--- config.mk ---
export PLATFORM = ihp-sg13g2
export DESIGN_NAME = rf_wr_arbiter_flat
export DESIGN_NICKNAME = d
export VERILOG_FILES = /design/src/rtl/rf_wr_arbiter_if.sv /design/src/rtl/rf_wr_arbiter.sv /design/src/flat_wrapper.sv
export SDC_FILE = /design/constraint.sdc
export NUM_CORES = 1
export LEC_CHECK = 0
export ABC_AREA = 1
export BUFFER_PORTS_ARGS = -buffer_cell sg13g2_buf_2
export CELL_PAD_IN_SITES_DETAIL_PLACEMENT = 0
export CELL_PAD_IN_SITES_GLOBAL_PLACEMENT = 1
export CORE_ASPECT_RATIO = 2
export CORE_MARGIN = 20
export CORE_UTILIZATION = 30
export DETAILED_ROUTE_END_ITERATION = 8
export PLACE_DENSITY = 0.83
export SETUP_SLACK_MARGIN = 0.3
export SLEW_MARGIN = 20
export SYNTH_ARGS = -nofsm -noshare
export SYNTH_HDL_FRONTEND = slang
export SYNTH_SLANG_ARGS = --single-unit
--- constraint.sdc ---
create_clock -name CLK -period 1.3 [get_ports CLK]
set_input_delay 0 -clock CLK [delete_from_list [all_inputs] [get_ports CLK]]
set_output_delay 0 -clock CLK [all_outputs]
set_load 0.005 [all_outputs]
--- src/rtl/rf_wr_arbiter_if.sv ---
// Writeback request bus and register-file write port.
// The arbiter is the slave; writeback sources and the register file are the master.
interface rf_wr_arbiter_if #(
  parameter int N_REQ = 3,
  parameter int XLEN  = 32
);
  logic [N_REQ-1:0]      req_valid;
  logic [N_REQ*5-1:0]    req_rd;
  logic [N_REQ*XLEN-1:0] req_data;
  logic [N_REQ-1:0]      req_ready;
  logic                  wr_hold;
  logic [4:0]            rd;
  logic [XLEN-1:0]       DataWr;
  logic                  RFWr;
  logic                  busy;

  modport master (
    output req_valid, req_rd, req_data, wr_hold,
    input  req_ready, rd, DataWr, RFWr, busy
  );

  modport slave (
    input  req_valid, req_rd, req_data, wr_hold,
    output req_ready, rd, DataWr, RFWr, busy
  );
endinterface

--- src/rtl/rf_wr_arbiter.sv ---
// Register-file write-port arbiter: one grant per cycle, registered write.
// Define RF_ARB_FIXED_PRIO_EN for fixed priority (lowest index wins).
module rf_wr_arbiter #(
  parameter int N_REQ = 3,
  parameter int XLEN  = 32
) (
  input logic           CLK,
  input logic           RST_N,
  rf_wr_arbiter_if.slave bus
);

  logic            found;
  logic [2:0]      gnt_idx;
  logic [4:0]      rd_w;
  logic [XLEN-1:0] data_w;
  logic [4:0]      rd_q;
  logic [XLEN-1:0] data_q;
  logic            rfwr_q;

`ifdef RF_ARB_FIXED_PRIO_EN
  // Lowest asserted index wins; hold and reset suppress any grant.
  always_comb begin
    found   = 1'b0;
    gnt_idx = '0;
    for (int k = 0; k < N_REQ; k++) begin
      if (!found && bus.req_valid[k]) begin
        found   = 1'b1;
        gnt_idx = 3'(k);
      end
    end
    if (bus.wr_hold || !RST_N) found = 1'b0;
  end
`else
  logic [2:0] ptr_q;
  logic [2:0] ptr_d;
  logic [3:0] idx;
  logic       vbit;

  // Scan from ptr upward, wrapping, for the first valid requester.
  always_comb begin
    found   = 1'b0;
    gnt_idx = '0;
    idx     = '0;
    vbit    = 1'b0;
    for (int k = 0; k < N_REQ; k++) begin
      idx = {1'b0, ptr_q} + 4'(k);
      if (idx >= 4'(N_REQ)) idx = idx - 4'(N_REQ);
      vbit = 1'b0;
      for (int j = 0; j < N_REQ; j++) begin
        if (idx == 4'(j)) vbit = bus.req_valid[j];
      end
      if (!found && vbit) begin
        found   = 1'b1;
        gnt_idx = idx[2:0];
      end
    end
    if (bus.wr_hold || !RST_N) found = 1'b0;
    ptr_d = ptr_q;
    if (found) begin
      if (gnt_idx == 3'(N_REQ - 1)) ptr_d = 3'd0;
      else                          ptr_d = gnt_idx + 3'd1;
    end
  end

  // Priority pointer moves just past the last winner.
  always_ff @(posedge CLK or negedge RST_N) begin
    if (!RST_N) ptr_q <= 3'd0;
    else        ptr_q <= ptr_d;
  end
`endif

  // Select the winner's destination and data fields.
  always_comb begin
    rd_w   = '0;
    data_w = '0;
    for (int k = 0; k < N_REQ; k++) begin
      if (gnt_idx == 3'(k)) begin
        rd_w   = bus.req_rd[5*k +: 5];
        data_w = bus.req_data[XLEN*k +: XLEN];
      end
    end
  end

  assign bus.req_ready = found ? (N_REQ'(1) << gnt_idx) : '0;
  assign bus.busy      = |(bus.req_valid & ~bus.req_ready);

  // Register the accepted write; writes to x0 are consumed but not enabled.
  always_ff @(posedge CLK or negedge RST_N) begin
    if (!RST_N) begin
      rd_q   <= '0;
      data_q <= '0;
      rfwr_q <= 1'b0;
    end else if (found) begin
      rd_q   <= rd_w;
      data_q <= data_w;
      rfwr_q <= |rd_w;
    end else begin
      rfwr_q <= 1'b0;
    end
  end

  assign bus.rd     = rd_q;
  assign bus.DataWr = data_q;
  assign bus.RFWr   = rfwr_q;

endmodule
--- src/flat_wrapper.sv ---
// flat-port wrapper written by rule: the top's interface ports become plain ports
module rf_wr_arbiter_flat 
#(
  parameter int N_REQ = 3,
  parameter int XLEN  = 32
)
  (CLK, RST_N, bus_req_valid, bus_req_rd, bus_req_data, bus_wr_hold, bus_req_ready, bus_rd, bus_DataWr, bus_RFWr, bus_busy);
  rf_wr_arbiter_if #(.N_REQ(N_REQ), .XLEN(XLEN)) bus_i ();
  input logic CLK;
  input logic RST_N;
  input wire logic [$bits(bus_i.req_valid)-1:0] bus_req_valid;
  input wire logic [$bits(bus_i.req_rd)-1:0] bus_req_rd;
  input wire logic [$bits(bus_i.req_data)-1:0] bus_req_data;
  input wire logic [$bits(bus_i.wr_hold)-1:0] bus_wr_hold;
  output wire logic [$bits(bus_i.req_ready)-1:0] bus_req_ready;
  output wire logic [$bits(bus_i.rd)-1:0] bus_rd;
  output wire logic [$bits(bus_i.DataWr)-1:0] bus_DataWr;
  output wire logic [$bits(bus_i.RFWr)-1:0] bus_RFWr;
  output wire logic [$bits(bus_i.busy)-1:0] bus_busy;
  assign bus_i.req_valid = bus_req_valid;
  assign bus_i.req_rd = bus_req_rd;
  assign bus_i.req_data = bus_req_data;
  assign bus_i.wr_hold = bus_wr_hold;
  assign bus_req_ready = bus_i.req_ready;
  assign bus_rd = bus_i.rd;
  assign bus_DataWr = bus_i.DataWr;
  assign bus_RFWr = bus_i.RFWr;
  assign bus_busy = bus_i.busy;
  rf_wr_arbiter #(.N_REQ(N_REQ), .XLEN(XLEN)) u_core (.CLK(CLK), .RST_N(RST_N), .bus(bus_i));
endmodule
# [Word level (Yosys, flattened, before mapping)]
# Cells that the tools add are included.
[classes] order_cmp=3 n_addsub=6 n_eq_ne=8 n_shift=1 bitwise=2 n_mux=28 reduce_logical=12
[ops] cell="$mux W32" n=3
[ops] cell="$mux W3" n=5
[ops] cell="$mux W5" n=3
[ops] cell="$mux W1" n=14
[ops] cell="$eq A4 B1 Y1 const B" n=3
[ops] cell="$eq A4 B2 Y1 const B" n=3
[ops] cell="$logic_not A4 Y1" n=3
[ops] cell="$mux W4" n=3
[ops] cell="$ge A4 B2 Y1 const B" n=2
[ops] cell="$sub A4 B2 Y4 const B" n=2
[ops] cell="$reduce_or A5 Y1" n=1
[ops] cell="$add A3 B1 Y4 const B" n=1
[ops] cell="$add A3 B2 Y4 const B" n=1
[ops] cell="$sub A3 B2 Y4 const B" n=1
[ops] cell="$add A3 B1 Y3 const B" n=1
[ops] cell="$and A3 B3 Y3" n=1
[ops] cell="$eq A3 B1 Y1 const B" n=1
[ops] cell="$eq A3 B2 Y1 const B" n=1
[ops] cell="$ge A3 B2 Y1 const B" n=1
[ops] cell="$logic_not A1 Y1" n=3
[ops] cell="$logic_not A3 Y1" n=1
[ops] cell="$not A3 Y3" n=1
[ops] cell="$reduce_or A3 Y1" n=1
[ops] cell="$shl A1 B3 Y3 const A" n=1
[ops] cell="other kinds (2)" n=3
[word_totals] elab_cells=64 output_inout_bits=42 register_bits=41 in_bits=117

# [Depth between registers and ports, before layout]
# Gate-level depths: netlist (run 1).
[depth] depth_word=19 depth_mapped=16 depth_no_buf=15

# [Worst setup path before layout (run 1)]
# Ideal clock, no wire load.
[synth_timing] path_type="register to register" start="reg u_core.ptr_q[0]" end="reg u_core.data_q[2] (netlist: u_core.bus.DataWr[2])" path_buffers=2 arrival_time_ns=1.261 setup_time_ns=0.118 required_time_ns=1.182 setup_slack_ns=-0.079 stages_incl_launch_ff=13 synth_period_minus_slack_ns=1.379 cell_sequence="dfrbpq_1 -> xnor2_1 -> nand2_2 -> nand2_2 -> nor2_2 -> nand3_1 -> nand2_2 -> buf_8 -> nor2_2 -> buf_8 -> nand2_2 -> a21oi_1 -> nand2b_1"
[synth_via] elab_chain_cells=17 word_cells_on_any_way=46 classes_between="add/sub: 5; order compare: 3; eq/ne: 8; mux: 22; reduce/logical: 8"
[synth_lines] item="from (decl)" line_no="rf_wr_arbiter.sv:34" source="logic [2:0] ptr_q;"
[synth_lines] item="from (signal assigned)" line_no="rf_wr_arbiter.sv:68" source="else ptr_q <= ptr_d;"
[synth_lines] item="branches (longest 17 deep; another with $add A3 B1 Y4)"
[synth_lines] item="to (signal assigned)" line_no="rf_wr_arbiter.sv:95" source="data_q <= data_w;"
[synth_lines] item="to (decl)" line_no="rf_wr_arbiter.sv:17" source="logic [XLEN-1:0] data_q;"
# Parallel ways; which one is timed is not known.
# A chain may end at the register's enable or synchronous reset.

# [Worst setup path in the final report (run 1)]
[layout_timing] start="reg u_core.ptr_q[1]" end="out bus_busy"
[layout_via] elab_chain_cells=18 word_cells_on_any_way=45 classes_between="add/sub: 5; order compare: 3; eq/ne: 6; shift: 1; mux: 20; bitwise: 2; reduce/logical: 8"
[layout_lines] item="branches (longest 14 deep; another with $add A3 B1 Y4)"
[layout_lines] item="$mux W3 (*)" line_no="rf_wr_arbiter.sv:84" source="assign bus.req_ready = found ? (N_REQ'(1) << gnt_idx) : '0;"
[layout_lines] item="$not A3 Y3 (*)" line_no="rf_wr_arbiter.sv:85" source="assign bus.busy = |(bus.req_valid & ~bus.req_ready);"
[layout_lines] item="$and A3 B3 Y3 (*)" line_no="rf_wr_arbiter.sv:85"
[layout_lines] item="$reduce_or A3 Y1 (*)" line_no="rf_wr_arbiter.sv:85"
[layout_lines] item="to (decl)" line_no="flat_wrapper.sv:19" source="output wire logic [$bits(bus_i.busy)-1:0] bus_busy;"
# Mark *: on every way between the ends.

==> results of run 1 <==
-- tightest hold or removal path, cell delays in order --
cell     delay, ps
buf_2           50
a22oi_1         50
o21ai_1         40
-- routing by layer --
metal,vias up,share of wire,track usage
Metal1,1603,-,-
Metal2,1354,0.58,0.213
Metal3,81,0.39,0.107
Metal4,0,0.027,0
Metal5,-,0,0
-- how the worst max path moves through the flow --
stage | slack, ps | endpoint
2_1_floorplan | -30 | u_core.bus.DataWr[2]
3_3_place_gp | -160 | u_core.bus.DataWr[20]
3_5_place_dp | -200 | u_core.bus.DataWr[25]
4_1_cts | -160 | bus_busy
5_1_grt | -300 | bus_busy
6_report | -150 | bus_busy
-- cell type report --
type,instances,area [sq um]
clock buffers,16,263
fillers,823,6740
multi-input cells,239,2380
inverters,13,87.1
flip-flops and latches,40,1960
repair buffers,263,2770
-- repair_timing --
action | CTS | global route
setup endpoints to repair | 44 | 44
pin swaps | 22 | 9
gates resized for setup | 52 | 33
setup buffers | 23 | 6
-- cell usage after synthesis (all sizes together) --
| cell | count |
|---|---|
| xnor2 | 1 |
| a21o | 1 |
| a21oi | 27 |
| buf | 18 |
| nand2 | 79 |
| nor2b | 13 |
| mux2 | 2 |
| nor2 | 28 |
| nand2b | 25 |
| nand3 | 8 |
| nor3 | 3 |
| xor2 | 1 |
| a22oi | 41 |
| inv | 13 |
| dfrbpq | 40 |
| o21ai | 10 |
-- state kept, by name (all words and copies together) (netlist names) --
| name | flops |
|---|---|
| u_core.bus.DataWr | 32 |
| u_core.bus.RFWr | 1 |
| u_core.bus.rd | 5 |
| u_core.ptr_q | 2 |
-- cell families (layout without fill, tap and decap cells) --
family | count (synthesis) | in the layout | share of synthesized area
simple gates | 156 | 156 | 0.302
buf+inv | 31 | 292 | 0.0637
compound gates | 79 | 79 | 0.179
mux | 2 | 2 | 0.00817
flops | 40 | 40 | 0.441
xor+xnor | 2 | 2 | 0.00654
-- where the power goes --
group / internal, mW / switching [mW]
clock network: 0.568 / 0.332
registers: 2.48 / 0.214
logic: 3.11 / 2.57
total: 6.15 / 3.12
-- cell usage in the layout (no fill, tap or decap), drive strengths merged --
cell type    n
nand3        8
a21oi       27
a21o         1
o21ai       10
nand2       79
xnor2        1
nor2        28
dfrbpq      40
a22oi       41
nor2b       13
buf        279
nor3         3
xor2         1
nand2b      25
mux2         2
inv         13
-- metrics by stage --
stage / hold WS [ps] / setup TNS [ps] / setup slack (ps) / util / area (sq um)
after floorplan: 85.8 / -541 / -27.9 / - / 4550
after global routing: 31.0 / -10110 / -303 / 0.526 / 7470
after CTS: 13.5 / -4750 / -159 / 0.509 / 7230
final: 29.9 / -5080 / -154 / 0.526 / 7470
after global placement: 203 / -5150 / -164 / 0.456 / 6470
after detailed placement: 206 / -6590 / -204 / 0.456 / 6470
==> run summary, run 1 <==
status: complete, but fails checks
failing checks: negative setup slack
die area: 0.0267 sq mm
antenna violations before repair: 0
Static Leak: 486 nW
Area Growth Syn to Fin: 68.2%
routed vias: 3038
Worst Path Max Fanout: 7
Max Freq: 688 MHz
Bufs on Longest Clock Path: 2
Hold Path Depth: 3
hold buffer count at CTS: 0
layout cell share with drive strength beyond 1: 0.525
critical path cell sequence: xnor2_1, nand2_2, buf_1, inv_2, nor2_2, nand2_2, nor2_2, nor3_2, buf_2, buf_2, nand2_2, a22oi_1, o21ai_1, buf_2
Die Span Y: 212 um
vias in the first global route: 3053
IO Port Bufs: 158
Std-Cell Rows: 44
RSZ-0062 raised after global routing: true
H-Tree Depth: 3
DRT Wirelength: 15300 um
Final Skew: 1.38 ps
antenna cell count: 0
Pre-antenna DRT Iters: 4
setup ws final: -154 ps
WL per Instance: 26.8 um
max-fanout violation count: 0
synth top area cells: dfrbpq_1 44%, a22oi_1 10%, nand2_1 8.5%
placed cells: 526
Seq/Total Area, Yosys: 0.441
Via-to-Cell Ratio: 5.32
top-area cell type share of the netlist area: 0.441
Die W: 126 um
final setup violation count: 44
clock-pin slew on the worst setup and hold paths: 30 ps
wire length on Metal2: 8940 um
Residual DRC: 0
hold path start: bus_req_data[84]
Startpoint Class: flop
DRT antenna net count: 0
syn_nets: 427
Largest stage delay, worst path: 230 ps
Worst R2R End: u_core.bus.DataWr[15]
area leader, netlist: dfrbpq_1
Crit path buffers/inverters: 5
first-pass GRT wire length: 21800 um
CP Data Arrival Time: 1450 ps
starting density of the core: 0.313
mapped cell area: 0.00444 sq mm
flops & latches, synth: 40
Num Clock Sinks: 40
reg2reg path depth: 15
Required @ worst endpoint: 1300 ps
critical path depth: 14
nets@finish: 683
Critical path origin: u_core.ptr_q[1]
largest net degree at the start of global routing: 9
Slew HR: 0.910
Worst Hold End: u_core.bus.DataWr[20]
DR iter-0 viols: 182
flop2flop setup slack: -150 ps
Worst-Skew Late Latency: 170 ps
CORE AREA: 0.0142 sq mm
Tmin final: 1450 ps
PwrDens: 1240 mW/mm^2
final worst-path cycle share: 1.12
MaxCap Viol Count: 0
YS warnings: 1
worst reg2reg path startpoint: u_core.ptr_q[0]
cell count after synthesis: 310
Metal3 routed WL: 5930 um
tap cells: 0
CP top delay family: simple AND/OR/NAND/NOR gates
CTS Buf Count: 9
CP endpoint kind: output port
GPL Wtd Cong: 0.619
CTS root buffer: buf_8
total track usage: 0.0767
Mean Syn Cell Area: 14.3 sq um
Worst path slowest cell: dfrbpq_2
Worst Hold Class: in -> reg
worst-margin pin slew: 227 ps
Final Max Slew Viols: 0
CTS tree: built
Cell Count, Final, Fillers Out: 571
Pwr Total: 9.27 mW
# IOs: 159
Metal4 WL: 407 um
crit path kind: reg -> out
Netlist cell types: 23
Detail Placement HPWL: 12600 um
GRT Residual Overflow: 0
Max IR drop VDD: 22200 uV
Final Hold Viols: 0
Note: power is estimated with default switching activity, not from simulation.
==> inputs of run 2 (changes only) <==
--- a/config.mk
+++ b/config.mk
@@ -19,3 +19,4 @@
 export SYNTH_ARGS = -nofsm -noshare
 export SYNTH_HDL_FRONTEND = slang
 export SYNTH_SLANG_ARGS = --single-unit
+export TNS_END_PERCENT = 50
==> run 2 against run 1 <==
The flow still finishes with violations (negative setup slack). Highest routed layer is now Metal5. Cell count shrank 1.8%. Clock power shrank 0.4%. Sequential share of layout area grew 0.070 points. Worst setup slack lost 93 ps. Global-route usage shrank 0.18 points. Fmax shrank 6.0%. Clock skew grew 0.78 ps. Utilization shrank 0.14 points.
==> run summary, run 2 (synthesis results as in run 1) <==
Area Growth Syn to Fin: 67.7% (was 68.2%)
Worst Hold End: u_core.bus.DataWr[5] (was u_core.bus.DataWr[20])
FILL cells: 826 (was 823)
Required @ worst endpoint: 1360 ps (was 1300 ps)
Largest register FFs: 32 (unchanged)
Residual DRC: 0 (unchanged)
worst reg2reg path startpoint: u_core.ptr_q[0] (unchanged)
H-Tree Depth: 3 (unchanged)
IO Port Bufs: 158 (unchanged)
commonest non-fill, non-tap cell in the layout: buf_2 (unchanged)
design area: 0.00745 sq mm (was 0.00747 sq mm)
hold path start: bus_req_data[69] (was bus_req_data[84])
CTS tree: built (unchanged)
Worst R2R End: u_core.bus.RFWr (was u_core.bus.DataWr[15])
DR iter-0 viols: 179 (was 182)
starting density of the core: 0.313 (unchanged)
Detail Placement HPWL: 12300 um (was 12600 um)
status: complete, but fails checks (unchanged)
largest net degree at the start of global routing: 9 (unchanged)
Startpoint Class: flop (unchanged)
Worst Path Max Fanout: 5 (was 7)
antenna violations before repair: 0 (unchanged)
nets@finish: 673 (was 683)
max-fanout violation count: 0 (unchanged)
Static Leak: 486 nW (about the same)
PwrDens: 1280 mW/mm^2 (was 1240 mW/mm^2)
layout cell share with drive strength beyond 1: 0.535 (was 0.525)
Tmin final: 1550 ps (was 1450 ps)
flop2flop setup slack: -250 ps (was -150 ps)
Final Max Slew Viols: 0 (unchanged)
Num Clock Sinks: 40 (unchanged)
reg2reg path depth: 16 (was 15)
Max Freq: 646 MHz (was 688 MHz)
Via-to-Cell Ratio: 5.40 (was 5.32)
DRT Wirelength: 15200 um (was 15300 um)
total track usage: 0.0749 (was 0.0767)
CP endpoint kind: flop (was output port)
placed instance area: 0.00638 sq mm (was 0.00647 sq mm)
Worst-Skew Late Latency: 170 ps (about the same)
Slew HR: 0.905 (was 0.910)
Hold Slack: 26.8 ps (was 29.9 ps)
GRT Residual Overflow: 0 (unchanged)
Critical path origin: u_core.ptr_q[0] (was u_core.ptr_q[1])
Pwr Total: 9.50 mW (was 9.27 mW)
CORE AREA: 0.0142 sq mm (unchanged)
clock-pin slew on the worst setup and hold paths: 30 ps (about the same)
tap cells: 0 (unchanged)
CTS Buf Count: 9 (unchanged)
DRT antenna net count: 0 (unchanged)
final setup violation count: 44 (unchanged)
WL per Instance: 27.2 um (was 26.8 um)
routed vias: 3031 (was 3038)
CP Data Arrival Time: 1610 ps (was 1450 ps)
crit path kind: reg -> reg (was reg -> out)
Max IR drop VDD: 11500 uV (was 22200 uV)
Bufs on Longest Clock Path: 2 (unchanged)
CTS root buffer: buf_8 (unchanged)
setup ws final: -248 ps (was -154 ps)
MaxCap Viol Count: 0 (unchanged)
Die Span Y: 212 um (unchanged)
dpl ws: -167 ps (was -204 ps)
final worst-path cycle share: 1.19 (was 1.12)
failing checks: negative setup slack (unchanged)
most frequent cells in the layout: 170 x buf_2, 56 x buf_1, 41 x a22oi_1 (was 175 x buf_2, 64 x buf_1, 44 x nand2_2)
Die W: 126 um (unchanged)
Worst Hold Class: in -> reg (unchanged)
die area: 0.0267 sq mm (unchanged)
Final Skew: 2.16 ps (was 1.38 ps)
final setup TNS: -8050 ps (was -5080 ps)
vias in the first global route: 2910 (was 3053)
Pre-antenna DRT Iters: 4 (unchanged)
first-pass GRT wire length: 21200 um (was 21800 um)
GPL Wtd Cong: 0.595 (was 0.619)
antenna cell count: 0 (unchanged)
Hold Path Depth: 3 (unchanged)
RSZ-0062 raised after global routing: true (unchanged)
# IOs: 159 (unchanged)
Final Hold Viols: 0 (unchanged)
Std-Cell Rows: 44 (unchanged)
worst-margin pin slew: 238 ps (was 227 ps)
==> run 2: where the power goes <==
part	internal (mW)	switching (mW)	total, mW
combinational	3.27	2.66	5.93
clock	0.568	0.329	0.897
sequential	2.48	0.202	2.68
total	6.32	3.19	9.50
==> run 2: final cells by class <==
type                       instances  area (sq um)  area share
timing repair buffer             253          2720       0.365
clock buffer                      16           263      0.0353
sequential                        40          1960       0.263
multi-input combinational        239          2420       0.325
inverter                          13          81.6      0.0110
==> run 2: timing repair <==
action	CTS	global route
hold endpoints to repair	0	0
pin swaps	11	26
resized for setup	29	64
setup buffers	10	22
endpoints found under the setup margin	44	44
hold buffers	0	0
==> run 2: layer usage <==
metal	vias up	wire, um	global-route usage
Metal1	1577	-	-
Metal2	1364	8920	0.212
Metal3	88	5750	0.0996
Metal4	2	569	0.00140
Metal5	-	3	0
==> run 2: worst max-delay path, cell delays in order, from the launching register on <==
cell	delay, ps
dfrbpq_2	210
inv_2	60
nand3_1	170
nand2_1	100
nor2_2	80
nand2_2	50
nor2b_1	40
nor2b_2	50
nand2_2	110
buf_8	120
buf_1	80
nand2_2	30
nand2_2	60
nor2_2	70
nand3_1	90
nor2b_1	70
nor2b_1	40
==> run 2: worst max-delay path by stage <==
stage,endpoint,slack (ps)
finish,u_core.bus.RFWr,-250
global route,u_core.bus.RFWr,-360
CTS,bus_busy,-140
detailed placement,u_core.bus.DataWr[24],-170
global placement,u_core.bus.DataWr[2],-130
floorplan,u_core.bus.DataWr[2],-30
==> run 2: per-stage QoR <==
stage               instances   util
floorplan                 310      -
finish                    561  0.524
detailed placement        513  0.449
global placement          513  0.449
global route              561  0.524
CTS                       539  0.482
